$ cat src/rtl/io_bus_arbiter_if.sv
//==============================================================================
// Module      : io_bus_arbiter_if
// Description : Wishbone, logic-analyser, device and interrupt bundle for the
//               io_bus_arbiter.
// Revision    : 1.0
//==============================================================================
`default_nettype none

interface io_bus_arbiter_if;
    // Wishbone classic slave side
    logic        wbs_cyc_i;
    logic        wbs_stb_i;
    logic        wbs_we_i;
    logic [3:0]  wbs_sel_i;
    logic [31:0] wbs_adr_i;
    logic [31:0] wbs_dat_i;
    logic        wbs_ack_o;
    logic [31:0] wbs_dat_o;

    // Logic-analyser requester
    logic        la_req_i;
    logic        la_we_i;
    logic [7:0]  la_adr_i;
    logic [31:0] la_dat_i;
    logic        la_ack_o;
    logic        la_err_o;
    logic [31:0] la_dat_o;

    // Shared device port
    logic        dev_req_o;
    logic        dev_we_o;
    logic [3:0]  dev_sel_o;
    logic [7:0]  dev_adr_o;
    logic [31:0] dev_dat_o;
    logic        dev_ack_i;
    logic [31:0] dev_dat_i;

    logic        irq_o;

    modport slave (
        input  wbs_cyc_i, wbs_stb_i, wbs_we_i, wbs_sel_i, wbs_adr_i, wbs_dat_i,
        output wbs_ack_o, wbs_dat_o,
        input  la_req_i, la_we_i, la_adr_i, la_dat_i,
        output la_ack_o, la_err_o, la_dat_o,
        output dev_req_o, dev_we_o, dev_sel_o, dev_adr_o, dev_dat_o,
        input  dev_ack_i, dev_dat_i,
        output irq_o
    );

    modport master (
        output wbs_cyc_i, wbs_stb_i, wbs_we_i, wbs_sel_i, wbs_adr_i, wbs_dat_i,
        input  wbs_ack_o, wbs_dat_o,
        output la_req_i, la_we_i, la_adr_i, la_dat_i,
        input  la_ack_o, la_err_o, la_dat_o,
        input  dev_req_o, dev_we_o, dev_sel_o, dev_adr_o, dev_dat_o,
        output dev_ack_i, dev_dat_i,
        input  irq_o
    );
endinterface

`default_nettype wire

$ cat src/rtl/io_bus_arbiter.sv
//==============================================================================
// Module      : io_bus_arbiter
// Description : Round-robin arbiter letting a Wishbone slave port and a
//               logic-analyser port share one device, with a per-transfer
//               timeout that returns 0xDEADBEEF and raises an interrupt.
// Revision    : 1.0
//==============================================================================
`default_nettype none

module io_bus_arbiter #(
    parameter logic [31:0] BASE_ADDR = 32'h3000_0000,
    parameter int unsigned TIMEOUT   = 16
) (
    input  wire             wb_clk_i,
    input  wire             wb_rst_i,
    io_bus_arbiter_if.slave bus
);

    typedef enum logic [1:0] {
        S_IDLE = 2'd0,
        S_BUSY = 2'd1,
        S_RESP = 2'd2
    } state_t;

    localparam logic [7:0]  c_last_cnt     = 8'(TIMEOUT - 1);
    localparam logic [31:0] c_timeout_data = 32'hDEAD_BEEF;

    state_t      state_q, state_d;
    logic        last_la_q, last_la_d;
    logic        la_req_q, la_req_d;
    logic        la_pend_q, la_pend_d;
    logic [7:0]  cnt_q, cnt_d;

    logic        dev_req_q, dev_req_d;
    logic        dev_we_q, dev_we_d;
    logic [3:0]  dev_sel_q, dev_sel_d;
    logic [7:0]  dev_adr_q, dev_adr_d;
    logic [31:0] dev_dat_q, dev_dat_d;

    logic        wbs_ack_q, wbs_ack_d;
    logic [31:0] wbs_dat_q, wbs_dat_d;
    logic        la_ack_q, la_ack_d;
    logic        la_err_q, la_err_d;
    logic [31:0] la_dat_q, la_dat_d;
    logic        irq_q, irq_d;

    logic        w_wb_req;
    logic        w_la_rise;
    logic        w_la_in_flight;
    logic        w_grant_la;
    logic        w_finish;
    logic [31:0] w_resp_data;
    logic        w_unused_adr;

    assign w_wb_req       = bus.wbs_cyc_i & bus.wbs_stb_i &
                            (bus.wbs_adr_i[31:10] == BASE_ADDR[31:10]);
    assign w_la_rise      = bus.la_req_i & ~la_req_q;
    assign w_la_in_flight = (state_q != S_IDLE) & last_la_q;
    assign w_unused_adr   = ^bus.wbs_adr_i[1:0];

    always_ff @(posedge wb_clk_i) begin
        if (!wb_rst_i) begin
            state_q   <= S_IDLE;
            last_la_q <= 1'b1;
            la_req_q  <= 1'b0;
            la_pend_q <= 1'b0;
            cnt_q     <= '0;
            dev_req_q <= 1'b0;
            dev_we_q  <= 1'b0;
            dev_sel_q <= '0;
            dev_adr_q <= '0;
            dev_dat_q <= '0;
            wbs_ack_q <= 1'b0;
            wbs_dat_q <= '0;
            la_ack_q  <= 1'b0;
            la_err_q  <= 1'b0;
            la_dat_q  <= '0;
            irq_q     <= 1'b0;
        end else begin
            state_q   <= state_d;
            last_la_q <= last_la_d;
            la_req_q  <= la_req_d;
            la_pend_q <= la_pend_d;
            cnt_q     <= cnt_d;
            dev_req_q <= dev_req_d;
            dev_we_q  <= dev_we_d;
            dev_sel_q <= dev_sel_d;
            dev_adr_q <= dev_adr_d;
            dev_dat_q <= dev_dat_d;
            wbs_ack_q <= wbs_ack_d;
            wbs_dat_q <= wbs_dat_d;
            la_ack_q  <= la_ack_d;
            la_err_q  <= la_err_d;
            la_dat_q  <= la_dat_d;
            irq_q     <= irq_d;
        end
    end

    always_comb begin
        state_d     = state_q;
        last_la_d   = last_la_q;
        la_req_d    = bus.la_req_i;
        la_pend_d   = la_pend_q;
        cnt_d       = cnt_q;
        dev_req_d   = dev_req_q;
        dev_we_d    = dev_we_q;
        dev_sel_d   = dev_sel_q;
        dev_adr_d   = dev_adr_q;
        dev_dat_d   = dev_dat_q;
        wbs_ack_d   = 1'b0;
        wbs_dat_d   = '0;
        la_ack_d    = 1'b0;
        la_err_d    = la_err_q;
        la_dat_d    = la_dat_q;
        irq_d       = 1'b0;
        w_grant_la  = 1'b0;
        w_finish    = 1'b0;
        w_resp_data = '0;

        // An LA edge is only remembered when nothing LA-related is outstanding.
        if (w_la_rise && !la_pend_q && !w_la_in_flight) begin
            la_pend_d = 1'b1;
        end

        case (state_q)
            S_IDLE: begin
                cnt_d = '0;
                if (w_wb_req || la_pend_q) begin
                    w_grant_la = la_pend_q && (!w_wb_req || !last_la_q);
                    last_la_d  = w_grant_la;
                    dev_req_d  = 1'b1;
                    state_d    = S_BUSY;
                    if (w_grant_la) begin
                        la_pend_d = 1'b0;
                        la_err_d  = 1'b0;
                        dev_we_d  = bus.la_we_i;
                        dev_sel_d = 4'hF;
                        dev_adr_d = bus.la_adr_i;
                        dev_dat_d = bus.la_dat_i;
                    end else begin
                        dev_we_d  = bus.wbs_we_i;
                        dev_sel_d = bus.wbs_sel_i;
                        dev_adr_d = bus.wbs_adr_i[9:2];
                        dev_dat_d = bus.wbs_dat_i;
                    end
                end
            end

            S_BUSY: begin
                cnt_d = cnt_q + 8'd1;
                // A device ack in the last allowed cycle beats the timeout.
                if (bus.dev_ack_i) begin
                    w_finish    = 1'b1;
                    w_resp_data = bus.dev_dat_i;
                end else if (cnt_q == c_last_cnt) begin
                    w_finish    = 1'b1;
                    w_resp_data = c_timeout_data;
                    irq_d       = 1'b1;
                    la_err_d    = last_la_q;
                end
                if (w_finish) begin
                    state_d   = S_RESP;
                    dev_req_d = 1'b0;
                    cnt_d     = '0;
                    if (last_la_q) begin
                        la_ack_d = 1'b1;
                        la_dat_d = w_resp_data;
                    end else begin
                        wbs_ack_d = 1'b1;
                        wbs_dat_d = w_resp_data;
                    end
                end
            end

            S_RESP: begin
                state_d = S_IDLE;
            end

            default: begin
                state_d = S_IDLE;
            end
        endcase
    end

    assign bus.wbs_ack_o = wbs_ack_q;
    assign bus.wbs_dat_o = wbs_dat_q;
    assign bus.la_ack_o  = la_ack_q;
    assign bus.la_err_o  = la_err_q;
    assign bus.la_dat_o  = la_dat_q;
    assign bus.dev_req_o = dev_req_q;
    assign bus.dev_we_o  = dev_we_q;
    assign bus.dev_sel_o = dev_sel_q;
    assign bus.dev_adr_o = dev_adr_q;
    assign bus.dev_dat_o = dev_dat_q;
    assign bus.irq_o     = irq_q;

endmodule

`default_nettype wire

$ cat src/flat_wrapper.sv
// flat-port wrapper written by rule: the top's interface ports become plain ports
module io_bus_arbiter_flat 
#(
    parameter logic [31:0] BASE_ADDR = 32'h3000_0000,
    parameter int unsigned TIMEOUT   = 16
)
  (wb_clk_i, wb_rst_i, bus_wbs_cyc_i, bus_wbs_stb_i, bus_wbs_we_i, bus_wbs_sel_i, bus_wbs_adr_i, bus_wbs_dat_i, bus_wbs_ack_o, bus_wbs_dat_o, bus_la_req_i, bus_la_we_i, bus_la_adr_i, bus_la_dat_i, bus_la_ack_o, bus_la_err_o, bus_la_dat_o, bus_dev_req_o, bus_dev_we_o, bus_dev_sel_o, bus_dev_adr_o, bus_dev_dat_o, bus_dev_ack_i, bus_dev_dat_i, bus_irq_o);
  io_bus_arbiter_if bus_i ();
  input  wire wb_clk_i;
  input  wire wb_rst_i;
  input wire logic [$bits(bus_i.wbs_cyc_i)-1:0] bus_wbs_cyc_i;
  input wire logic [$bits(bus_i.wbs_stb_i)-1:0] bus_wbs_stb_i;
  input wire logic [$bits(bus_i.wbs_we_i)-1:0] bus_wbs_we_i;
  input wire logic [$bits(bus_i.wbs_sel_i)-1:0] bus_wbs_sel_i;
  input wire logic [$bits(bus_i.wbs_adr_i)-1:0] bus_wbs_adr_i;
  input wire logic [$bits(bus_i.wbs_dat_i)-1:0] bus_wbs_dat_i;
  output wire logic [$bits(bus_i.wbs_ack_o)-1:0] bus_wbs_ack_o;
  output wire logic [$bits(bus_i.wbs_dat_o)-1:0] bus_wbs_dat_o;
  input wire logic [$bits(bus_i.la_req_i)-1:0] bus_la_req_i;
  input wire logic [$bits(bus_i.la_we_i)-1:0] bus_la_we_i;
  input wire logic [$bits(bus_i.la_adr_i)-1:0] bus_la_adr_i;
  input wire logic [$bits(bus_i.la_dat_i)-1:0] bus_la_dat_i;
  output wire logic [$bits(bus_i.la_ack_o)-1:0] bus_la_ack_o;
  output wire logic [$bits(bus_i.la_err_o)-1:0] bus_la_err_o;
  output wire logic [$bits(bus_i.la_dat_o)-1:0] bus_la_dat_o;
  output wire logic [$bits(bus_i.dev_req_o)-1:0] bus_dev_req_o;
  output wire logic [$bits(bus_i.dev_we_o)-1:0] bus_dev_we_o;
  output wire logic [$bits(bus_i.dev_sel_o)-1:0] bus_dev_sel_o;
  output wire logic [$bits(bus_i.dev_adr_o)-1:0] bus_dev_adr_o;
  output wire logic [$bits(bus_i.dev_dat_o)-1:0] bus_dev_dat_o;
  input wire logic [$bits(bus_i.dev_ack_i)-1:0] bus_dev_ack_i;
  input wire logic [$bits(bus_i.dev_dat_i)-1:0] bus_dev_dat_i;
  output wire logic [$bits(bus_i.irq_o)-1:0] bus_irq_o;
  assign bus_i.wbs_cyc_i = bus_wbs_cyc_i;
  assign bus_i.wbs_stb_i = bus_wbs_stb_i;
  assign bus_i.wbs_we_i = bus_wbs_we_i;
  assign bus_i.wbs_sel_i = bus_wbs_sel_i;
  assign bus_i.wbs_adr_i = bus_wbs_adr_i;
  assign bus_i.wbs_dat_i = bus_wbs_dat_i;
  assign bus_wbs_ack_o = bus_i.wbs_ack_o;
  assign bus_wbs_dat_o = bus_i.wbs_dat_o;
  assign bus_i.la_req_i = bus_la_req_i;
  assign bus_i.la_we_i = bus_la_we_i;
  assign bus_i.la_adr_i = bus_la_adr_i;
  assign bus_i.la_dat_i = bus_la_dat_i;
  assign bus_la_ack_o = bus_i.la_ack_o;
  assign bus_la_err_o = bus_i.la_err_o;
  assign bus_la_dat_o = bus_i.la_dat_o;
  assign bus_dev_req_o = bus_i.dev_req_o;
  assign bus_dev_we_o = bus_i.dev_we_o;
  assign bus_dev_sel_o = bus_i.dev_sel_o;
  assign bus_dev_adr_o = bus_i.dev_adr_o;
  assign bus_dev_dat_o = bus_i.dev_dat_o;
  assign bus_i.dev_ack_i = bus_dev_ack_i;
  assign bus_i.dev_dat_i = bus_dev_dat_i;
  assign bus_irq_o = bus_i.irq_o;
  io_bus_arbiter #(.BASE_ADDR(BASE_ADDR), .TIMEOUT(TIMEOUT)) u_core (.wb_clk_i(wb_clk_i), .wb_rst_i(wb_rst_i), .bus(bus_i));
endmodule
$ cat config.mk
export PLATFORM = ihp-sg13g2
export DESIGN_NAME = io_bus_arbiter_flat
export DESIGN_NICKNAME = d
export VERILOG_FILES = /design/src/rtl/io_bus_arbiter_if.sv /design/src/rtl/io_bus_arbiter.sv /design/src/flat_wrapper.sv
export SDC_FILE = /design/constraint.sdc
export NUM_CORES = 1
export LEC_CHECK = 0
export ABC_AREA = 1
export BUFFER_PORTS_ARGS = -buffer_cell sg13g2_buf_2
export CAP_MARGIN = 20
export CORE_MARGIN = 20
export CORE_UTILIZATION = 27
export CTS_CLUSTER_SIZE = 8
export DETAILED_ROUTE_END_ITERATION = 8
export SLEW_MARGIN = 5
export SYNTH_ARGS = -nofsm -noshare
export SYNTH_HDL_FRONTEND = slang
export SYNTH_SLANG_ARGS = --single-unit
$ cat constraint.sdc
create_clock -name wb_clk_i -period 1.35 [get_ports wb_clk_i]
set_input_delay 0.0675 -clock wb_clk_i [delete_from_list [all_inputs] [get_ports wb_clk_i]]
set_output_delay 0.0675 -clock wb_clk_i [all_outputs]
set_load 0.03 [all_outputs]
---- Word level (Yosys, flattened, before mapping) ----
Cells that the tools add are included.
operators by class
  add/sub/neg operators ................... 1
  $mul .................................... 0
  div/mod/pow operators ................... 0
  magnitude comparators ................... 0
  eq/ne operators ......................... 8
  shifts and indexed selects .............. 0
  muxes and demuxes ....................... 28
  bitwise logic cells ..................... 8
  reduce and logical (&&, ||, !) cells .... 20
operator list
  cell                                             number
  2-to-1 mux 32 bit                                3
  == test 22 x 20 -> 1 bit, second input constant  1
  2-to-1 mux 1 bit                                 16
  2-to-1 mux 8 bit                                 2
  one-hot mux 8 bit (2 select lines)               1
  AND reduction 3 bit                              3
  adder 8 x 1 -> 8 bit, second input constant      1
  == test 8 x 4 -> 1 bit, second input constant    1
  != test 2 x 1 -> 1 bit, second input constant    4
  AND reduction 5 bit                              1
  bitwise AND 1 bit                                4
  zero test 1 bit                                  4
  2-to-1 mux 2 bit                                 2
  2-to-1 mux 4 bit                                 1
  NOT 1 bit                                        4
  one-hot mux 1 bit (2 select lines)               2
  one-hot mux 2 bit (2 select lines)               1
  AND reduction 2 bit                              2
  nonzero test 2 bit                               2
  OR reduction 4 bit                               1
  logical AND 1 bit                                3
  OR reduction 3 bit                               1
  == test 2 x 1 -> 1 bit, second input constant    1
  zero test 2 bit                                  1
  other kinds (2)                                  3
storage, ports and cells
  register bits ........................... 127
  bits in latches ......................... 0
  RAM bits ................................ 0
  ROM bits ................................ 0
  input port bits ......................... 148
  output and inout port bits .............. 114
  word-level logic and storage cells ...... 81
  memories ................................ 0

---- Depth between registers and ports, before layout ----
  word-level depth ........................ 8
  gate-level depth with buffers ........... 13

---- Least setup slack after synthesis ----
Ideal clock, no wire load.
  path kind ............................... flip-flop to flip-flop
  from .................................... register u_core.cnt_q[1]
  to ...................................... register u_core.la_dat_q[12] (netlist: u_core.bus.la_dat_o[12])
  arrival time ............................ 953 ps
  slack ................................... 259 ps
  stages on the path, launching flop included .. 10
  period minus slack after synthesis ...... 1091 ps
  cells stage by stage .................... dfrbpq_1 -> nand2_2 -> nor2b_2 -> nand2_2 -> nor3_2 -> nor2_1 -> nor2_2 -> inv_4 -> buf_8 -> a221oi_1
on the way
  word-level cells in the longest chain between the ends .. 5
RTL lines
  what                                  line                   text
  start: declaration                    io_bus_arbiter.sv:32   logic [7:0] cnt_q, cnt_d;
  start signal: assignment              io_bus_arbiter.sv:84   cnt_q <= cnt_d;
  == test 8 x 4 -> 1 bit (*)            io_bus_arbiter.sv:155  end else if (cnt_q == c_last_cnt) begin
  2-to-1 mux 1 bit                      io_bus_arbiter.sv:155
  2-to-1 mux 1 bit                      io_bus_arbiter.sv:152  if (bus.dev_ack_i) begin
  2-to-1 mux 1 bit                      io_bus_arbiter.sv:125  case (state_q)
  AND reduction 3 bit (no source line)  --
  end signal: assignment                io_bus_arbiter.sv:94   la_dat_q <= la_dat_d;
  end: declaration                      io_bus_arbiter.sv:44   logic [31:0] la_dat_q, la_dat_d;
Mark *: on every way between the ends. The rest lies on a longest branch, timed or not. The select of a mux whose other input is x is not followed.
A chain may end at the register's enable or synchronous reset.

---- Worst setup path in the final report ----
  from .................................... register u_core.cnt_q[0]
  to ...................................... register u_core.wbs_dat_q[19] (netlist: u_core.bus.wbs_dat_o[19])
on the way
  word-level cells in the longest chain between the ends .. 6
RTL lines
  what                                 line                   text
  == test 8 x 4 -> 1 bit (*)           io_bus_arbiter.sv:155
  2-to-1 mux 1 bit                     io_bus_arbiter.sv:155
  2-to-1 mux 1 bit                     io_bus_arbiter.sv:152
  2-to-1 mux 1 bit                     io_bus_arbiter.sv:125
  NOT 1 bit (no source line)           --
  OR reduction 4 bit (no source line)  --
  end signal: assignment               io_bus_arbiter.sv:91   wbs_dat_q <= wbs_dat_d;
  end: declaration                     io_bus_arbiter.sv:41   logic [31:0] wbs_dat_q, wbs_dat_d;
Marked as above.

==> flow_metrics.tcl <==
set metrics [dict create \
    status "finished with violations" \
    violations "fanout limit" \
    grt_overflow_total 0 \
    grt_max_degree 17 \
    die_area_um2 55340 \
    fillers 2109 \
    fmax_mhz 786.6 \
    tightest_slew_ps 215.9 \
    wl_per_cell_um 27.00 \
    cts_tree "built" \
    final_nets 1347 \
    finalClockSkew_ps 14.38 \
    pre_cts_ws_ps 12.15 \
    cap_violations 0 \
    synthTopCellsByArea "dfrbpq_1 (60%), a21oi_1 (10%), o21ai_1 (6.7%)" \
    syn_to_final_growth_pct 69.43 \
    synth_top_area_share_pct 60.45 \
    clock_latency_ps 370 \
    clockBufferDepth 3 \
    ys_types 26 \
    reg2regPathDepth 10 \
    path_clk_slew_ps 20 \
    initial_utilization_pct 27.95 \
    hold_path_depth 3 \
    end_kind "flop" \
    criticalPathCategory "reg -> reg" \
    hpwl_mm 22.41 \
    cts_buffers 49 \
    slowest_stage "dfrbpq_2" \
    grt_util_metal2_pct 18.56 \
    crit_chain "nand2_2, nor2b_2, nand2_2, nor3_2, o21ai_1, nor2_2, nand2_2, buf_8, buf_1, nor2b_1" \
    synth_ff_type "dfrbpq_1" \
    setup_viol 0 \
    vias 6102 \
    yosys_warnings 1 \
    fin_ws_ps 78.71 \
    fin_crit_sh_pct 94.17 \
    required_ps 1590 \
    syn_area_um2 10290 \
    slowest_delay_ps 190 \
    drc 0 \
    nWellTaps 0 \
    drtAntennaViolNets 0 \
    grt_pass1_vias 6364 \
    crit_fanout 7 \
    io_pins 262 \
    arrival_ps 1510 \
    die_y_um 235.3 \
    root_buffer "buf_8" \
    crit_top_cell "nand2_2" \
    hold_violations 0 \
    viasPerCell 5.093 \
    routed_wl_mm 32.34 \
    core_area_um2 36830 \
    tns_ps 0 \
    layout-drive-gt1-share_pct 29.63 \
    drt_iter0_drc 320 \
    p_leak_nw 1362 \
    fp.dieW_um 235.3 \
    place_area_um2 13860 \
    yosysSeqAreaShare_pct 60.45 \
    worst-path-stages 10 \
    cp_top_family "simple AND/OR/NAND/NOR gates" \
    holdCritPathClass "in -> reg" \
    gp_congestion 0.6213 \
    grt_usage_pct 7.625 \
    powerDensity_nw_per_um2 673.6 \
    final_cells 1198 \
    grt_pass1_wl_mm 46.84 \
    cp-start-kind "flop" \
    top_usage_layer "Metal2" \
    synth_seq_cells 127 \
    yosys.area.top_type "dfrbpq_1" \
    final_cell_area_um2 17440 \
    relSlewSlack_pct 91.39 \
    metal3_usage_pct 12.26 \
    cts_num_sinks 127 \
    post-place-cells 1021 \
    slew_violations 0 \
    row_count 50 \
    diodes 0 \
    portBuffers 259 \
    cp_num_buf_inv 2 \
    cts_max_level 5 \
    syn_area_per_cell_um2 17.21 \
    ir_drop_mv 9.287 \
    total_power_w 0.01175 \
    antenna_found_initial 0 \
    rsz0062_at_grt "no" \
    r2r_setup_slack_ps 80 \
    synth_cells 598 \
    grtUsagemetal4_pct 0.3809 \
    period_minus_slack_ps 1271 \
    dr.pass1.iters 4 \
    fanout_violations 1 \
]
[cell usage after synthesis (3+ instances only)]
cell type  instances
dfrbpq_1         127
a21oi_1          114
o21ai_1           76
nand2_1           69
nor2_1            49
inv_1             38
nand2b_1          19
nor2b_1           19
buf_2             17
buf_1             16
a221oi_1           8
nor3_1             8
buf_8              5
nand3_1            5
a22oi_1            4
nand2_2            4
and3_1             3
buf_4              3
inv_2              3
nor2_2             3
[cell type report]
class,count,area [um2],area share (%)
clock buffer,49,1504,8.625
clock inverter,1,5.443,0.03121
inverter,43,250.4,1.436
multi-input combinational,386,3393,19.45
sequential,127,6227,35.71
tie,127,921.7,5.285
timing repair buffer,465,5138,29.46
[cells by family (layout without fill, tap and decap cells)]
kind of cell              after synthesis  in the layout  synth area share [%]
buffers and inverters                  84            558                 6.628
xor gates and xnor gates                1              1                0.1410
DFF                                   127            127                 60.45
AOI/OAI and AO/OA                     202            202                 18.30
and+or+nand+nor                       183            183                 14.42
other                                   1            127               0.07051
[power by group]
part	total (W)	switching [W]	internal [W]
clock	0.00493	0.00143	0.00351
sequential	0.00547	0.0000801	0.00539
combinational	0.00135	0.000724	0.000622
[state kept, by name, indices dropped and copies added (netlist names)]
register,flops
u_core.la_pend_q,1
u_core.bus.dev_adr_o,8
u_core.bus.wbs_dat_o,32
u_core.bus.la_ack_o,1
u_core.bus.irq_o,1
u_core.bus.dev_we_o,1
u_core.bus.wbs_ack_o,1
u_core.last_la_q,1
u_core.bus.dev_req_o,1
u_core.cnt_q,8
u_core.bus.dev_dat_o,32
u_core.bus.la_dat_o,32
u_core.bus.la_err_o,1
u_core.bus.dev_sel_o,4
u_core.state_q,2
u_core.la_req_q,1
[worst register-to-register path, stage delays in order (launching register included)]
cell and delay, ps:
dfrbpq_2 190, nand2_2 70, nor2b_2 70, nand2_2 60
nor3_2 140, o21ai_1 130, nor2_2 90, nand2_2 110
buf_8 120, buf_1 100, nor2b_1 80
[timing repair]
action                                  CTS  global route
gates resized for setup                   0            17
hold buffers                            120             0
endpoints found under the setup margin    0            28
hold endpoints to repair                111             0
setup buffers                             0             8
[metrics by stage]
| stage | hold slack [ps] | util, % |
|---|---|---|
| 3_5_place_dp | 230.8 | 37.64 |
| 2_1_floorplan | 150.6 | - |
| 6_report | 26.05 | 47.35 |
| 5_1_grt | 9.202 | 47.35 |
| 3_3_place_gp | 227.6 | 37.64 |
| 4_1_cts | 1.592 | 47.05 |
[final timing paths]
check	from	end
worst max-delay path	u_core.cnt_q[0]	u_core.bus.wbs_dat_o[19]
worst min-delay path	bus_dev_ack_i	u_core.state_q[1]
worst max register to register	u_core.cnt_q[0]	u_core.bus.wbs_dat_o[19]
worst min register to register	u_core.cnt_q[7]	u_core.cnt_q[7]
[placed cells by master, fill, tap and decap left out, drive strengths merged]
cell type,instances
nand3,5
a22oi,4
nand2,73
a221oi,8
nor2b,21
and3,3
nand2b,19
a21oi,114
nor3,9
nor2,52
dlygate4sd3,120
tiehi,127
buf,394
o21ai,76
xnor2,1
inv,44
or2,1
dfrbpq,127
[metal layers]
metal   share of wire, %  wire (um)  vias to the layer above
Metal2                51      16510                     2757
Metal5                 0          0                        -
Metal3                45      14460                      174
Metal4               4.2       1374                        0
Metal1                 -          -                     3171
Note: power is estimated with default switching activity, not from simulation.
